<file path="config.mk">
export PLATFORM = ihp-sg13g2
export DESIGN_NAME = rc4_prga_decrypt
export DESIGN_NICKNAME = d
export VERILOG_FILES = /design/src/rtl/rc4_prga_decrypt.sv
export SDC_FILE = /design/constraint.sdc
export NUM_CORES = 1
export LEC_CHECK = 0
export BUFFER_PORTS_ARGS = -buffer_cell sg13g2_buf_2
export CORE_MARGIN = 20
export CORE_UTILIZATION = 30
export DETAILED_ROUTE_END_ITERATION = 12
export PLACE_DENSITY = 0.53
export SLEW_MARGIN = 20
export SYNTH_ARGS = -nofsm -noshare
export SYNTH_HDL_FRONTEND = slang
export SYNTH_SLANG_ARGS = --single-unit
</file>
<file path="constraint.sdc">
create_clock -name clk -period 1.4 [get_ports clk]
set_input_delay 0.14 -clock clk [delete_from_list [all_inputs] [get_ports clk]]
set_output_delay 0.14 -clock clk [all_outputs]
set_load 0.01 [all_outputs]
</file>
<file path="src/rtl/rc4_prga_decrypt.sv">
// RC4 keystream generator and decryptor: runs the PRGA over the permuted S RAM,
// XORs the keystream with the encrypted ROM and writes plaintext, aborting on non-text bytes.
//
// state    | meaning
// IDLE     | waiting for start
// INC_I    | advance i
// RD_SI    | present S[i] address
// WAIT_SI  | S RAM read latency
// LATCH_SI | capture si, accumulate j
// RD_SJ    | present S[j] address
// WAIT_SJ  | S RAM read latency
// LATCH_SJ | capture sj
// WR_SJ    | write S[j] = si
// WR_SI    | write S[i] = sj
// RD_F     | present S[si+sj] and ROM[k] addresses
// WAIT_F   | S RAM / ROM read latency
// LATCH_F  | capture keystream and encrypted byte
// WR_OUT   | write decrypted byte
// NEXT     | abort, finish or advance k
// DONE     | finished; done high, fail reports an invalid byte
module rc4_prga_decrypt #(
    parameter int MSG_LEN = 32,
    parameter int MSG_AW  = 5
) (
    input  logic              clk,
    input  logic              reset,
    input  logic              start,
    output logic [7:0]        s_address,
    output logic [7:0]        s_data,
    output logic              s_wren,
    input  logic [7:0]        s_q,
    output logic [MSG_AW-1:0] rom_address,
    input  logic [7:0]        rom_q,
    output logic [MSG_AW-1:0] ram_address,
    output logic [7:0]        ram_data,
    output logic              ram_wren,
    output logic              busy,
    output logic              done,
    output logic              fail
);

    typedef enum logic [3:0] {
        IDLE, INC_I, RD_SI, WAIT_SI, LATCH_SI, RD_SJ, WAIT_SJ, LATCH_SJ,
        WR_SJ, WR_SI, RD_F, WAIT_F, LATCH_F, WR_OUT, NEXT, DONE
    } state_t;

    localparam logic [MSG_AW-1:0] K_LAST = MSG_AW'(MSG_LEN - 1);

    state_t            state, state_nxt;
    logic [7:0]        i, j, si, sj;
    logic [MSG_AW-1:0] k;
    logic              byte_ok;

    assign byte_ok = (ram_data == 8'h20) || ((ram_data >= 8'h61) && (ram_data <= 8'h7A));

    always_ff @(posedge clk) begin
        if (reset) state <= IDLE;
        else       state <= state_nxt;
    end

    always_comb begin
        state_nxt = state;
        case (state)
            IDLE:     if (start) state_nxt = INC_I;
            INC_I:    state_nxt = RD_SI;
            RD_SI:    state_nxt = WAIT_SI;
            WAIT_SI:  state_nxt = LATCH_SI;
            LATCH_SI: state_nxt = RD_SJ;
            RD_SJ:    state_nxt = WAIT_SJ;
            WAIT_SJ:  state_nxt = LATCH_SJ;
            LATCH_SJ: state_nxt = WR_SJ;
            WR_SJ:    state_nxt = WR_SI;
            WR_SI:    state_nxt = RD_F;
            RD_F:     state_nxt = WAIT_F;
            WAIT_F:   state_nxt = LATCH_F;
            LATCH_F:  state_nxt = WR_OUT;
            WR_OUT:   state_nxt = NEXT;
            NEXT:     state_nxt = (!byte_ok || (k == K_LAST)) ? DONE : INC_I;
            DONE:     if (start) state_nxt = INC_I;
            default:  state_nxt = IDLE;
        endcase
    end

    // Write address/data are loaded on entry to the write state so they line up with wren.
    always_ff @(posedge clk) begin
        if (reset) begin
            i           <= '0;
            j           <= '0;
            k           <= '0;
            si          <= '0;
            sj          <= '0;
            s_address   <= '0;
            s_data      <= '0;
            s_wren      <= 1'b0;
            rom_address <= '0;
            ram_address <= '0;
            ram_data    <= '0;
            ram_wren    <= 1'b0;
            busy        <= 1'b0;
            done        <= 1'b0;
            fail        <= 1'b0;
        end else begin
            s_wren   <= (state_nxt == WR_SJ) || (state_nxt == WR_SI);
            ram_wren <= (state_nxt == WR_OUT);
            done     <= (state == DONE) && !start;
            case (state)
                IDLE, DONE: begin
                    if (start) begin
                        i    <= '0;
                        j    <= '0;
                        k    <= '0;
                        fail <= 1'b0;
                        busy <= 1'b1;
                    end
                end
                INC_I:    i <= i + 8'd1;
                RD_SI:    s_address <= i;
                LATCH_SI: begin
                    si <= s_q;
                    j  <= j + s_q;
                end
                RD_SJ:    s_address <= j;
                LATCH_SJ: begin
                    sj        <= s_q;
                    s_address <= j;
                    s_data    <= si;
                end
                WR_SJ: begin
                    s_address <= i;
                    s_data    <= sj;
                end
                RD_F: begin
                    s_address   <= si + sj;
                    rom_address <= k;
                end
                LATCH_F: begin
                    ram_address <= k;
                    ram_data    <= s_q ^ rom_q;
                end
                NEXT: begin
                    if (!byte_ok) begin
                        fail <= 1'b1;
                        busy <= 1'b0;
                    end else if (k == K_LAST) begin
                        busy <= 1'b0;
                    end else begin
                        k <= k + 1'b1;
                    end
                end
                default: ;
            endcase
        end
    end

endmodule

</file>
<file path="ihp-sg13g2_excerpts/config.mk">
# Excerpt of ihp-sg13g2/config.mk
# A value set with ?= is a default, which the design's own settings replace.
export DONT_USE_CELLS += \
sg13g2_lgcp_1 \
sg13g2_sighold \
sg13g2_slgcp_1 \
sg13g2_dfrbp_2
export IO_PLACER_V ?= Metal2
export IO_PLACER_H ?= Metal3
export CORE_MARGIN ?= 17.5
export PLACE_DENSITY ?= 0.65
export MIN_ROUTING_LAYER    ?= Metal2
export MAX_ROUTING_LAYER    ?= Metal5
</file>
<file path="ihp-sg13g2_excerpts/tech.lef">
# Excerpt of ihp-sg13g2/lef/sg13g2_tech.lef
LAYER Metal2
  TYPE ROUTING ;
  DIRECTION VERTICAL ;
  PITCH 0.48 ;
  WIDTH 0.20 ;
END Metal2
LAYER Metal3
  TYPE ROUTING ;
  DIRECTION HORIZONTAL ;
  PITCH 0.42 ;
  WIDTH 0.20 ;
END Metal3
LAYER Metal4
  TYPE ROUTING ;
  DIRECTION VERTICAL ;
  PITCH 0.48 ;
  WIDTH 0.20 ;
END Metal4
LAYER Metal5
  TYPE ROUTING ;
  DIRECTION HORIZONTAL ;
  PITCH 0.42 ;
  WIDTH 0.20 ;
END Metal5
# Excerpt of ihp-sg13g2/lef/sg13g2_stdcell.lef
SITE CoreSite
  CLASS CORE ;
  SIZE 0.48 BY 3.78 ;
END CoreSite
</file>
<file path="ihp-sg13g2_excerpts/setRC.tcl">
# Excerpt of ihp-sg13g2/setRC.tcl
# Resistance in kohm and capacitance in pF, per um of wire. Final timing uses extracted values instead.
set_layer_rc -layer Metal2 -resistance 2.53519E-03 -capacitance 1.69121E-04
set_layer_rc -layer Metal3 -resistance 1.54329E-03 -capacitance 1.82832E-04
set_layer_rc -layer Metal4 -resistance 6.31424E-04 -capacitance 1.66454E-04
set_layer_rc -layer Metal5 -resistance 6.84051E-04 -capacitance 8.57431E-05
set_wire_rc -signal -resistance 2.07259E-03 -capacitance 1.73072E-04
set_wire_rc -clock -resistance 2.48603E-03 -capacitance 1.44812E-04
</file>
<file path="ihp-sg13g2_excerpts/cells.lib">
/* Excerpt of the cell library that the flow read, with its values unchanged. It holds, for a
   selection of cell families, the type with the most instances after synthesis of run 1. It also
   covers part of the worst setup path after layout of run 1. Delay tables are given for some arcs
   of that path, cut to the rows and columns near its slews and loads. Of an arc's conditions, only
   those that set its delay on the path are kept. Further tables are examples, with their first few
   index points only. Everything else is left out. */
/* ihp-sg13g2/lib/sg13g2_stdcell_typ_1p20V_25C.lib */
library (sg13g2_stdcell_typ_1p20V_25C) {
  delay_model : table_lookup;
  capacitive_load_unit (1,pf);
  leakage_power_unit : "1pW";
  time_unit : "1ns";
  voltage_unit : "1V";
  nom_temperature : 25;
  nom_voltage : 1.2;
  operating_conditions (sg13g2_stdcell_typ_1p20V_25C) {
    process : 1;
    temperature : 25;
    voltage : 1.2;
  }
  lu_table_template (TIMING_DELAY_7x7ds1) {
    variable_1 : input_net_transition;
    variable_2 : total_output_net_capacitance;
  }
  power_lut_template (passive_POWER_7x1ds1) {
    variable_1 : input_transition_time;
  }
  cell (sg13g2_a21oi_1) {
    area : 9.072;
    cell_leakage_power : 114.477;
    pin (Y) {
      direction : "output";
      function : "!((A1*A2)+B1)";
      max_capacitance : 0.3;
      timing () {
        related_pin : "A1";
        timing_sense : negative_unate;
        timing_type : combinational;
        cell_rise (TIMING_DELAY_7x7ds1) {
          index_1 ("0.0186, 0.0966");
          index_2 ("0.001, 0.0234, 0.039");
          values ( \
            "0.0469102, 0.178703, 0.268736", \
            "0.0726478, 0.211162, 0.301619" \
          );
        }
      }
      timing () {
        related_pin : "A2";
        timing_sense : negative_unate;
        timing_type : combinational;
        cell_fall (TIMING_DELAY_7x7ds1) {
          index_1 ("0.0966, 0.174");
          index_2 ("0.001, 0.0234, 0.039");
          values ( \
            "0.0725252, 0.175583, 0.240124", \
            "0.0914559, 0.207923, 0.275062" \
          );
        }
      }
    }
    pin (A1) {
      direction : "input";
      capacitance : 0.00301392;
    }
    pin (A2) {
      direction : "input";
      capacitance : 0.00304949;
    }
    pin (B1) {
      direction : "input";
      capacitance : 0.00287829;
    }
  }
  cell (sg13g2_buf_2) {
    area : 9.072;
    pin (X) {
      direction : "output";
      function : "A";
      max_capacitance : 0.6;
      timing () {
        related_pin : "A";
        timing_sense : positive_unate;
        timing_type : combinational;
        cell_rise (TIMING_DELAY_7x7ds1) {
          index_1 ("0.0186, 0.0966, 0.174");
          index_2 ("0.001, 0.0468");
          values ( \
            "0.0560683, 0.126202", \
            "0.0935084, 0.164723", \
            "0.117733, 0.190429" \
          );
        }
      }
    }
    pin (A) {
      direction : "input";
      capacitance : 0.00261926;
    }
  }
  cell (sg13g2_dfrbpq_1) {
    area : 48.9888;
    cell_leakage_power : 510.516;
    pin (Q) {
      direction : "output";
      function : "IQ";
      max_capacitance : 0.3;
      timing () {
        related_pin : "CLK";
        timing_sense : non_unate;
        timing_type : rising_edge;
        cell_rise (TIMING_DELAY_7x7ds1) {
          index_1 ("0.0186, 0.0966, 0.174");
          index_2 ("0.001, 0.0234, 0.039");
          values ( \
            "0.156312, 0.221556, 0.264872", \
            "0.193883, 0.259702, 0.303134", \
            "0.219552, 0.28525, 0.328671" \
          );
        }
      }
    }
    pin (CLK) {
      direction : "input";
      capacitance : 0.00276968;
      internal_power () {
        rise_power (passive_POWER_7x1ds1) {
          index_1 ("0.0186, 0.0966");
          values ( \
            "0.0110468, 0.0106605" \
          );
        }
      }
    }
    pin (D) {
      direction : "input";
      capacitance : 0.00141962;
    }
    pin (RESET_B) {
      direction : "input";
      capacitance : 0.00508666;
    }
    ff (IQ,IQN) {
      clear : "RESET_B'";
      clocked_on : "CLK";
      next_state : "D";
    }
  }
  cell (sg13g2_mux2_1) {
    area : 18.144;
    pin (X) {
      direction : "output";
      function : "(!S*A0)+(S*A1)";
      max_capacitance : 0.3;
      timing () {
        related_pin : "S";
        timing_sense : negative_unate;
        timing_type : combinational;
        when : "(A0 * !A1)";
        cell_fall (TIMING_DELAY_7x7ds1) {
          index_1 ("0.0186, 0.0966");
          index_2 ("0.001, 0.0234");
          values ( \
            "0.138607, 0.204684", \
            "0.171992, 0.237997" \
          );
        }
      }
    }
    pin (A0) {
      direction : "input";
      capacitance : 0.00278055;
    }
    pin (A1) {
      direction : "input";
      capacitance : 0.00288461;
    }
    pin (S) {
      direction : "input";
      capacitance : 0.00505031;
    }
  }
  cell (sg13g2_nand2_1) {
    area : 7.2576;
    cell_leakage_power : 81.2456;
    pin (Y) {
      direction : "output";
      function : "!(A*B)";
      max_capacitance : 0.3;
    }
    pin (A) {
      direction : "input";
      capacitance : 0.00288593;
    }
    pin (B) {
      direction : "input";
      capacitance : 0.00297812;
    }
  }
  cell (sg13g2_nor2_1) {
    area : 7.2576;
    cell_leakage_power : 82.9235;
    pin (Y) {
      direction : "output";
      function : "!(A+B)";
      max_capacitance : 0.3;
    }
    pin (A) {
      direction : "input";
      capacitance : 0.00304068;
    }
    pin (B) {
      direction : "input";
      capacitance : 0.00291906;
    }
  }
  cell (sg13g2_o21ai_1) {
    area : 9.072;
    pin (Y) {
      direction : "output";
      function : "!((A1+A2)*B1)";
      max_capacitance : 0.3;
      timing () {
        related_pin : "A1";
        timing_sense : negative_unate;
        timing_type : combinational;
        cell_rise (TIMING_DELAY_7x7ds1) {
          index_1 ("0.0186, 0.0966, 0.174");
          index_2 ("0.001, 0.0234, 0.039");
          values ( \
            "0.0668415, 0.223627, 0.330984", \
            "0.0953483, 0.256032, 0.363672", \
            "0.113884, 0.283765, 0.391799" \
          );
        }
      }
    }
    pin (A1) {
      direction : "input";
      capacitance : 0.00337155;
    }
    pin (A2) {
      direction : "input";
      capacitance : 0.0033406;
    }
    pin (B1) {
      direction : "input";
      capacitance : 0.00320963;
    }
  }
  cell (sg13g2_xnor2_1) {
    area : 14.5152;
    pin (Y) {
      direction : "output";
      function : "!(A^B)";
      max_capacitance : 0.3;
      timing () {
        related_pin : "B";
        timing_sense : positive_unate;
        timing_type : combinational;
        when : "A";
        cell_rise (TIMING_DELAY_7x7ds1) {
          index_1 ("0.0186, 0.0966, 0.174");
          index_2 ("0.001, 0.0234");
          values ( \
            "0.0680719, 0.134896", \
            "0.100331, 0.168662", \
            "0.121679, 0.190904" \
          );
        }
      }
    }
    pin (A) {
      direction : "input";
      capacitance : 0.00562179;
    }
    pin (B) {
      direction : "input";
      capacitance : 0.00508831;
    }
  }
}
</file>
# Word-level counts from Yosys, hierarchy flattened
# Cells that the tools add are included.
[word_totals] register_bits=80 in_bits=19
[op_classes] eq_ne=25 order_cmp=2 bitwise=1 add_sub_neg=4 reduce_logical=21 n_mux=19
[ops] cell="one-hot mux 4 bit (15 select lines)" count=1
[ops] cell="one-hot mux 8 bit (2 select lines)" count=3
[ops] cell="== test 4 bit (second input constant)" count=11
[ops] cell="one-hot mux 8 bit (3 select lines)" count=1
[ops] cell="adder 8 bit" count=2
[ops] cell="== test 4 x 3 -> 1 bit (second input constant)" count=4
[ops] cell="2-to-1 mux 5 bit" count=3
[ops] cell="one-hot mux 5 bit (2 select lines)" count=1
[ops] cell="adder 8 x 1 -> 8 bit (second input constant)" count=1
[ops] cell="== test 4 x 2 -> 1 bit (second input constant)" count=2
[ops] cell="== test 8 x 6 -> 1 bit (second input constant)" count=1
[ops] cell=">= comparator 8 x 7 -> 1 bit (second input constant)" count=1
[ops] cell="less-or-equal comparator 8 x 7 -> 1 bit (second input constant)" count=1
[ops] cell="2-to-1 mux 4 bit" count=2
[ops] cell="2-to-1 mux 8 bit" count=1
[ops] cell="nonzero test 2 bit" count=4
[ops] cell="bitwise XOR 8 bit" count=1
[ops] cell="inequality test 2 bit (second input constant)" count=3
[ops] cell="AND reduction 3 bit" count=2
[ops] cell="OR reduction 2 bit" count=3
[ops] cell="adder 5 x 1 -> 5 bit (second input constant)" count=1
[ops] cell="== test 5 bit (second input constant)" count=1
[ops] cell="2-to-1 mux 1 bit" count=5
[ops] cell="== test 4 x 1 -> 1 bit (second input constant)" count=1
[ops] cell="10 further kinds" count=16

# Depth between registers and ports, before layout
# Gate-level depths: netlist of run 1.
[logic_depth] ltp_word=9 ltp_mapped=9

# Worst setup path after synthesis of run 1
# No wires, ideal clock.
[synth_path] path_type="register to register" startpoint="register j[0]" endpoint="register j[7]" stages_incl_launch_ff=9 setup_ps=124 t_required_ps=1276 n_path_buf=1 slack_ps=112 arrival_time_ps=1164 synth_period_minus_slack_ps=1288 path_cell_list="dfrbpq_1 a22oi_1 o21ai_1 a21oi_1 a221oi_1 buf_2 a21o_2 a22oi_1 or4_1"
[synth_between] elab_chain_cells=2
[synth_rtl] item="start, declared" line="50" rtl="logic [7:0] i, j, si, sj;"
[synth_rtl] item="start signal, assigned" line="120" rtl="j <= j + s_q;"
[synth_rtl] item="adder 8 bit" line="120"
[synth_rtl] item="one-hot mux 8 bit (2 select lines)" line="106" rtl="case (state)"
# Every way passes these cells.
# A chain may end at the register's enable or synchronous reset.

# Worst setup path in the final report of run 1
[layout_path] startpoint="register j[0]" endpoint="register j[6]"
# The elaborated chain is that of the path after synthesis.

# The excerpt's cells in the synthesized netlist of run 1
[synth_cell_usage] lib_cell="nand2_1" count=86 area_um2=624.2
[synth_cell_usage] lib_cell="dfrbpq_1" count=80 area_um2=3919.1
[synth_cell_usage] lib_cell="nor2_1" count=73 area_um2=529.8
[synth_cell_usage] lib_cell="a21oi_1" count=70 area_um2=635.0
[synth_cell_usage] lib_cell="o21ai_1" count=41 area_um2=372.0
[synth_cell_usage] lib_cell="xnor2_1" count=10 area_um2=145.2
[synth_cell_usage] lib_cell="buf_2" count=3 area_um2=27.2
[synth_cell_usage] lib_cell="mux2_1" count=2 area_um2=36.3
[synth_cell_usage] lib_cell="other types (27)" count=216 area_um2=2262.0
[synth_cell_usage] lib_cell="total" count=581 area_um2=8550.7

# Slew, load and delay along the final worst setup path of run 1
# With extracted wires. A load is pins plus wire; the timer also models wire resistance, so a delay can differ from the table's value at that load.
[layout_launch] path_type="register to register" launch_clk_at_ns=0.2959
[layout_arcs] lib_cell="dfrbpq_1" arc="CLK -> Q" edges="rise -> rise" wire_delay_in_ns=0.0000 input_slew_ns=0.0278 output_load_pF=0.0084 arc_delay_ns=0.1822 t_out_ns=0.4781
[layout_arcs] lib_cell="a22oi_1" arc="A2 -> Y" edges="rise -> fall" wire_delay_in_ns=0.0001 input_slew_ns=0.0440 output_load_pF=0.0076 arc_delay_ns=0.0867 t_out_ns=0.5649
[layout_arcs] lib_cell="o21ai_1" arc="A1 -> Y" edges="fall -> rise" wire_delay_in_ns=0.0001 input_slew_ns=0.0690 output_load_pF=0.0126 arc_delay_ns=0.1676 t_out_ns=0.7326
[layout_arcs] lib_cell="a21oi_1" arc="A2 -> Y" edges="rise -> fall" wire_delay_in_ns=0.0002 input_slew_ns=0.1552 output_load_pF=0.0041 arc_delay_ns=0.1023 t_out_ns=0.8351
[layout_arcs] lib_cell="a221oi_1" arc="A2 -> Y" edges="fall -> rise" wire_delay_in_ns=0.0000 input_slew_ns=0.0585 output_load_pF=0.0050 arc_delay_ns=0.1699 t_out_ns=1.0050
[layout_arcs] lib_cell="buf_2" arc="A -> X" edges="rise -> rise" wire_delay_in_ns=0.0000 input_slew_ns=0.1306 output_load_pF=0.0221 arc_delay_ns=0.1370 t_out_ns=1.1421
[layout_arcs] lib_cell="xnor2_1" arc="B -> Y" edges="rise -> rise" wire_delay_in_ns=0.0004 input_slew_ns=0.0576 output_load_pF=0.0064 arc_delay_ns=0.1006 t_out_ns=1.2430
[layout_arcs] lib_cell="mux2_1" arc="S -> X" edges="rise -> fall" wire_delay_in_ns=0.0000 input_slew_ns=0.0868 output_load_pF=0.0044 arc_delay_ns=0.1779 t_out_ns=1.4210
[layout_arcs] lib_cell="a21oi_1" arc="A1 -> Y" edges="fall -> rise" wire_delay_in_ns=0.0000 input_slew_ns=0.0391 output_load_pF=0.0024 arc_delay_ns=0.0618 t_out_ns=1.4829
[layout_capture] arrival_time_ns=1.4829 t_required_ns=1.5696 slack_ns=0.0867

==> results of run 1 <==
[state kept, by name (all words and copies together), names as in the netlist]
signal / cells
done: 1
i: 8
fail: 1
j: 8
s_data: 8
ram_wren: 1
ram_data: 8
k: 5
state: 4
s_address: 8
ram_address: 5
si: 8
rom_address: 5
busy: 1
sj: 8
s_wren: 1
[worst paths after layout]
check	from	slack, ns	endpoint
min	start	0.02	done
min reg2reg	ram_address[0]	0.30	ram_address[0]
max reg2reg	j[0]	0.09	j[6]
max	j[0]	0.09	j[6]
[cells in the final DEF, fill, tap and decap left out, types with 2 or more instances in the layout]
master / count
sg13g2_a21o_1: 9
sg13g2_nand2b_1: 13
sg13g2_a21oi_1: 69
sg13g2_nand2_1: 86
sg13g2_nor2b_1: 10
sg13g2_or2_2: 2
sg13g2_or4_1: 4
sg13g2_a21oi_2: 3
sg13g2_nor4_1: 5
sg13g2_nor2_2: 2
sg13g2_nor2_1: 72
sg13g2_o21ai_1: 41
sg13g2_nor3_1: 31
sg13g2_tiehi: 80
sg13g2_buf_16: 16
sg13g2_xnor2_1: 10
sg13g2_buf_1: 56
sg13g2_a22oi_1: 15
sg13g2_buf_2: 62
sg13g2_dfrbpq_1: 79
sg13g2_and4_1: 2
sg13g2_mux2_1: 2
sg13g2_nand3_1: 5
sg13g2_and2_1: 9
sg13g2_or2_1: 6
sg13g2_a221oi_1: 10
sg13g2_or3_1: 4
sg13g2_xor2_1: 17
sg13g2_buf_8: 3
sg13g2_nand4_1: 3
sg13g2_inv_1: 19
[synthesized netlist by cell type]
library cell,instances,share of area [%]
sg13g2_nor2_1,73,6.2
sg13g2_o21ai_1,41,4.3
sg13g2_nor3_1,31,3.3
sg13g2_xor2_1,17,2.9
sg13g2_buf_8,7,1.9
sg13g2_nand2_1,86,7.3
sg13g2_buf_4,5,0.85
sg13g2_inv_4,1,0.13
sg13g2_a21o_2,1,0.17
sg13g2_nand4_1,3,0.38
sg13g2_a21o_1,9,1.3
sg13g2_a22oi_1,15,1.9
sg13g2_a21oi_1,70,7.4
sg13g2_inv_1,19,1.2
sg13g2_and3_1,1,0.15
sg13g2_or3_1,4,0.59
sg13g2_xnor2_1,10,1.7
sg13g2_a221oi_1,10,1.7
sg13g2_or2_1,6,0.64
sg13g2_a21oi_2,2,0.34
sg13g2_buf_2,3,0.32
sg13g2_tiehi,1,0.085
sg13g2_nand3b_1,1,0.15
sg13g2_nand2b_1,14,1.5
sg13g2_nor2b_1,10,1.1
sg13g2_or2_2,2,0.25
sg13g2_nor4_1,5,0.64
sg13g2_and4_1,2,0.34
sg13g2_nor2_2,1,0.13
sg13g2_buf_1,30,2.5
sg13g2_dfrbpq_1,80,46
sg13g2_nand3_1,5,0.53
sg13g2_or4_1,4,0.68
sg13g2_mux2_1,2,0.42
sg13g2_and2_1,10,1.1
[power by group]
| group | internal (mW) | total [mW] | switching, mW |
|---|---|---|---|
| clock network | 1.71 | 2.44 | 0.727 |
| registers | 3.16 | 3.19 | 0.0287 |
| logic | 0.146 | 0.387 | 0.240 |
| total | 5.01 | 6.01 | 0.996 |
[layer usage]
metal	global-route usage [%]	vias up	routed length, µm
Metal3	9.912	62	8642
Metal4	0	0	240
Metal5	0	-	0
Metal1	-	2297	-
Metal2	13.46	1912	9401
[through the flow]
stage	cell area [µm²]	worst slack, ns	power, mW
final	10440	0.08667	6.010
after global routing	10440	-0.03501	6.213
after CTS	10410	0.005632	6.066
after detailed placement	9656	0.01498	3.598
after global placement	9656	0.04815	3.591
after floorplan	9125	0.1124	3.475
[area by class of cell]
class                   instances  area (µm²)
repair buffers                121        1031
inverters                      20       114.3
tie cells                      80       580.6
multi-input cells             435        4044
flip-flops and latches         80        3921
clock buffers                  17       749.3
fillers                      1803       16940
[cells by family after synthesis]
logic type      share of synthesized area, %
xor+xnor                               4.583
compound gates                         17.22
other cells                          0.08488
flops                                  45.83
simple gates                           24.87
buf+inv                                6.981
mux                                   0.4244
[timing repair]
action | 4_1_cts | 5_1_grt
hold buffers | 0 | 0
gates resized for setup | 0 | 6
endpoints found under the setup margin | 0 | 16
setup buffers | 0 | 2
==> summary by stage, run 1 <==
Outcome
The run finished, with violations left. The checks that failed: max-fanout violations.

Run
Max-cap violations in this run came to 0.

GRT
Entering global routing, the biggest net connects 17 pins. In the global route stage, overall resource usage came out at roughly 5.8%. After global routing the overflow that remains totals 0.

The via count of the first global-routing pass is 4524. The first global-routing pass estimated 28.99 mm of wire. The initial antenna violation count came to 0.

Final layout
Relative to the synthesized area, the layout overhead comes to 22.09%. The number of antenna repair diodes is 0. The final standard cell count with taps included and fillers excluded is roughly 750.

The core utilization of the finished layout is 38.12%. The post-route netlist has 12.48% of its cells at a drive strength greater than 1. The net count of the finished layout is 774.

Synthesis
The average cell area after synthesis is 14.72 µm². For this run, the number of Yosys warnings is 1. After synthesis the netlist holds a flip-flop and latch count of 80. Of the synthesized area, sequential elements account for between 40% and 50%. Counting distinct cell types in the post-synthesis netlist gives 35. The area of the mapped netlist is approximately 0.0086 mm². The number of instances in the synthesized netlist is slightly below 600.

Floorplan
Measured along the x axis, the die boundary spans 208.8 µm. The region available for standard cell placement spans 0.02738 mm². Once the floorplan was initialized, standard cells occupied 31.23% of the core.

The number of tap cells added at floorplan is 0. The floorplan has 43 rows. The die covers 0.04361 mm². The die is 208.8 µm tall.

The I/O pin count is 58.

Timing
Setup repair after global routing could not meet its margin everywhere. The count of final max-slew check failures is 0. The final number of hold-violating endpoints is 0. Measured against its own limit, the worst slew margin works out to roughly 87%.

The ratio of final minimum period to clock period is 93.81%. Summed over all failing endpoints, the final setup total negative slack is 0 ns. Across the routed clock network, the largest skew measured is 0.004500 ns. After layout, the minimum clock period comes to between 1 and 1.5 ns. The worst hold margin is 0.01896 ns. The top achievable clock speed is 0.7614 GHz. The slew at the pin closest to its max-slew limit is about 0.32 ns.

Setup violations remaining at the end of the flow were counted as 0. The max-fanout violation count was 1.

Pwr
The power density over the cells is approximately 580 mW/mm². The analysis attributes to cell leakage a power of 1097 nW. The worst supply voltage drop on vdd is 0.01001 V.

Worst setup path
The critical path's top delay family is compound AO/OA/AOI/OAI gates. Data on the critical path is required at its endpoint by roughly 1.6 ns. STA puts the critical path data arrival time at 1.48 ns.

The maximum fanout along the worst path is 5. On the worst path, the slowest cell contributes a delay of between 0.15 and 0.2 ns. The signal on the critical path passes through a22oi_1 > o21ai_1 > a21oi_1 > a221oi_1 > buf_2 > xnor2_1 > mux2_1 > a21oi_1.

The kind of start point of the critical path is a register. The worst setup path is captured at a register. Counting buffers and inverters, the worst setup path is 8 cells deep. The count of cells along the worst register-to-register path is 8.

The critical path buffer and inverter count is 1. The most repeated library cell on the critical path is sg13g2_a21oi_1. The kind of critical path is reg -> reg. The standard cell with the maximum stage delay on the critical path is sg13g2_dfrbpq_1.

Placement
Once detailed placement completed, the half-perimeter wirelength came to 14.72 mm. The port buffer count is 57. After detailed placement, the design holds a cell count of 734.

Routability-driven placement finished with a final weighted congestion of 0.5274.

CTS
The cell at the root of the clock tree is sg13g2_buf_8. TritonCTS built the clock tree. The deepest level of the CTS H-tree is 4. The clock reaches the later pin of the worst-skew pair after 0.30 ns. The number of clock buffers inserted by TritonCTS is 17.

The clock-pin slew reported for the worst setup and hold paths after clock tree synthesis is around 0.030 ns. Counting along the longest clock path gives a buffer depth of 2. The TritonCTS sink count is 80.

Detailed routing
The length of the first detailed-routing pass in iterations is 4. The first routing iteration left approximately 180 violations. For this block, the via count after detailed routing is 4271. Dividing the detail-routed wire length by the instance count gives 24.28 µm. The remaining routing DRC violations is 0. The final wirelength is 18.28 mm. Using the TritonRoute via totals, the vias-per-cell ratio works out to between 5 and 6. The post-route antenna net violation count is 0.

Hold path
The number of cells traversed by the worst hold path is 2. The path class of the tightest hold or removal check is in -> reg.
Power figures use the tool's default switching activity.
==> run 2: changes to the inputs <==
- CORE_MARGIN: 20 -> 24
- SLEW_MARGIN: 20 -> not set
==> run 2 against run 1 <==
The run still ends with max-fanout violations unresolved. Fmax down 1.6%. Non-clock buffer count is 4 higher. Clock skew up 0.0026 ns. Total power rose by 0.32%. Final cell count increased by 0.53%. First-iteration DRC count grew 19%. Wire length up 4.2%. Design area is 0.24% higher. Largest power group unchanged.
==> summary by stage, run 2 (synthesis results as in run 1) <==
Pwr
In this run the power density over the cells is 576.1 mW/mm². Across the VDD grid, the largest voltage drop is 0.008922 V. The switching share of power is 16.74%.

Cell internal power was estimated by the tool at 5.019 mW. The analysis attributes to cell leakage a power of 1129 nW. The share of power burned in registers is 52.8%. Combinational logic burns 6.6% of the power. The switching component of the power is 1.009 mW. The clock network is responsible for 40.6% of the overall power.

Hold path
The number of cells traversed by the worst hold path is 2. The worst hold path belongs to the class in -> reg.

Timing
The time the worst path needs with I/O delays and setup is 1.335 ns. The worst hold margin is 0.06220 ns. The max-fanout violation count came to 1.

The remaining max-slew budget at the tightest pin is between 80% and 90%. The ratio of final minimum period to clock period is 95.33%. The clock tree skew after final layout is ~0.0071 ns. Setup repair after global routing could not meet its margin everywhere. The count of final max-slew check failures is 0. Setup violations remaining at the end of the flow were counted as 0.

Based on the critical path, the design can be clocked at up to 0.7492 GHz. The final number of hold-violating endpoints is 0. At the pin with the least slew margin, the transition time is 0.3042 ns.

Worst setup path
The required time of the critical path is 1.57 ns. Grouping stages by cell kind, the critical path spends the most delay in compound AO/OA/AOI/OAI gates. The type of element capturing the critical path is a register.

The count of cells along the worst register-to-register path is 7. The critical path buffer and inverter count is 2. The critical path depth in cells is 7. Along the worst path, the maximum fanout reaches 8.

Data arrives at the worst endpoint at 1.51 ns. The maximum single-stage delay on the critical path is 0.25 ns. The kind of start point of the critical path is a register. Walking the worst path, the cells encountered are buf_1 > nor4_1 > o21ai_1 > buf_1 > a21o_1 > o21ai_1 > a21oi_1.

The standard cell with the maximum stage delay on the critical path is sg13g2_dfrbpq_1. The kind of critical path is reg -> reg.

Outcome
The run finished, with violations left. The final reports fail on max-fanout violations.

Detailed routing
The post-route antenna net violation count is 0. The remaining routing DRC violations is 0. After detailed routing, the number of vias per cell comes to 5.734. For this run, the detailed router's first-pass iteration total came to 4. After detailed routing, the average wire length per cell comes to 25.17 µm. The number of vias after detailed routing is 4341. The first routing iteration left 213 violations. The final layout contains routed wiring with a total length of 19.06 mm.

Placement
Port buffering added 57 buffers. The post-DP HPWL is 15.29 mm. The last weighted congestion value of the routability-driven placer is 0.4893. The placed instance area is about 0.0096 mm².

The number of placed instances with taps included is around 730.

Final layout
The count of nets after finishing is 778. The area growth from synthesis to final layout is 22.39%. For this run, the number of standard cells in the final layout without fillers is 757. The fraction of layout cells with a size suffix above 1 is 13.21%. The number of antenna repair diodes is 0. The most common cell after layout, fill and taps aside is sg13g2_nand2_1. Summing all non-filler instances in the final layout gives an area of approximately 0.010 mm². In the layout the commonest cells are sg13g2_nand2_1, sg13g2_tiehi, sg13g2_dfrbpq_1.

CTS
The CTS tree is built. The clock-pin slew reported for the worst setup and hold paths after clock tree synthesis is 0.03 ns. For the worst-skew pair, the clock arrives at the later sink with an insertion delay of around 0.3 ns. The cell at the root of the clock tree is sg13g2_buf_8. The tree built by TritonCTS fans out to 80 sinks. The count of hold-fix buffers inserted at cts is 0.

Clock tree synthesis inserted a total of 17 buffers. The maximum buffer depth of the clock tree is 2. The deepest level of the CTS H-tree is 4.

GRT
The overall fraction of global-route tracks in use is about 5.5%. The initial antenna violation count came to 0. The first global-routing pass estimated around 29 mm of wire. The overflow left after global routing is 0.

The maximum number of pins on one net before global-route repair is 17. The via count of the first global-routing pass is 4391.

Floorplan
The floorplan core area is 0.02802 mm². During I/O placement, the number of pins put on the boundary was 58. The floorplan step set the die height to 216.8 µm. The number of rows in the core area is 44. For this floorplan the total number of well-tap instances is 0. The chip width is roughly 220 µm. The die footprint is 0.04702 mm². The starting density of the core is between 30 and 40%.

Run
Max-cap violations in this run came to 0.
[run 2: worst paths after layout]
kind                                     start        endpoint  slack [ns]
worst max-delay path                  state[3]            k[2]        0.07
worst min-delay path                     start            done        0.06
worst max register to register        state[3]            k[2]        0.07
worst min register to register  rom_address[4]  rom_address[4]        0.30
[run 2: per-layer routing]
layer	up-vias	wire length [µm]	GRT usage [%]
Metal1	2296	-	-
Metal2	1952	10040	13.61
Metal3	91	8458	8.749
Metal4	2	532	0
Metal5	-	31	0
[run 2: layout make-up]
cell class,instances,area (µm²)
fillers,1865,17560
multi-input cells,435,4066
flip-flops and latches,80,3923
repair buffers,125,1032
clock buffers,17,749.3
tie cells,80,580.6
inverters,20,114.3
[run 2: power groups by stage]
stage / combinational, mW / sequential (mW) / clock [mW]
4_1_cts: 0.387 / 3.18 / 2.50
6_report: 0.395 / 3.19 / 2.45
5_1_grt: 0.445 / 3.19 / 2.59
3_5_place_dp: 0.385 / 3.21 / 0
2_1_floorplan: 0.267 / 3.21 / 0
3_3_place_gp: 0.380 / 3.21 / 0
[run 2: timing repair]
item	CTS	global route
endpoints found under the setup margin	0	23
setup buffers	0	7
resized for setup	0	11
[run 2: metrics by stage]
step	setup TNS (ns)	setup slack, ns	total power [mW]	util (%)
after floorplan	0	0.1124	3.475	-
after global placement	0	0.06701	3.591	34.33
after detailed placement	0	0.007737	3.596	34.33
after CTS	0	0.006257	6.070	37.00
after global routing	-0.3404	-0.04676	6.222	37.35
final	0	0.06532	6.030	37.35
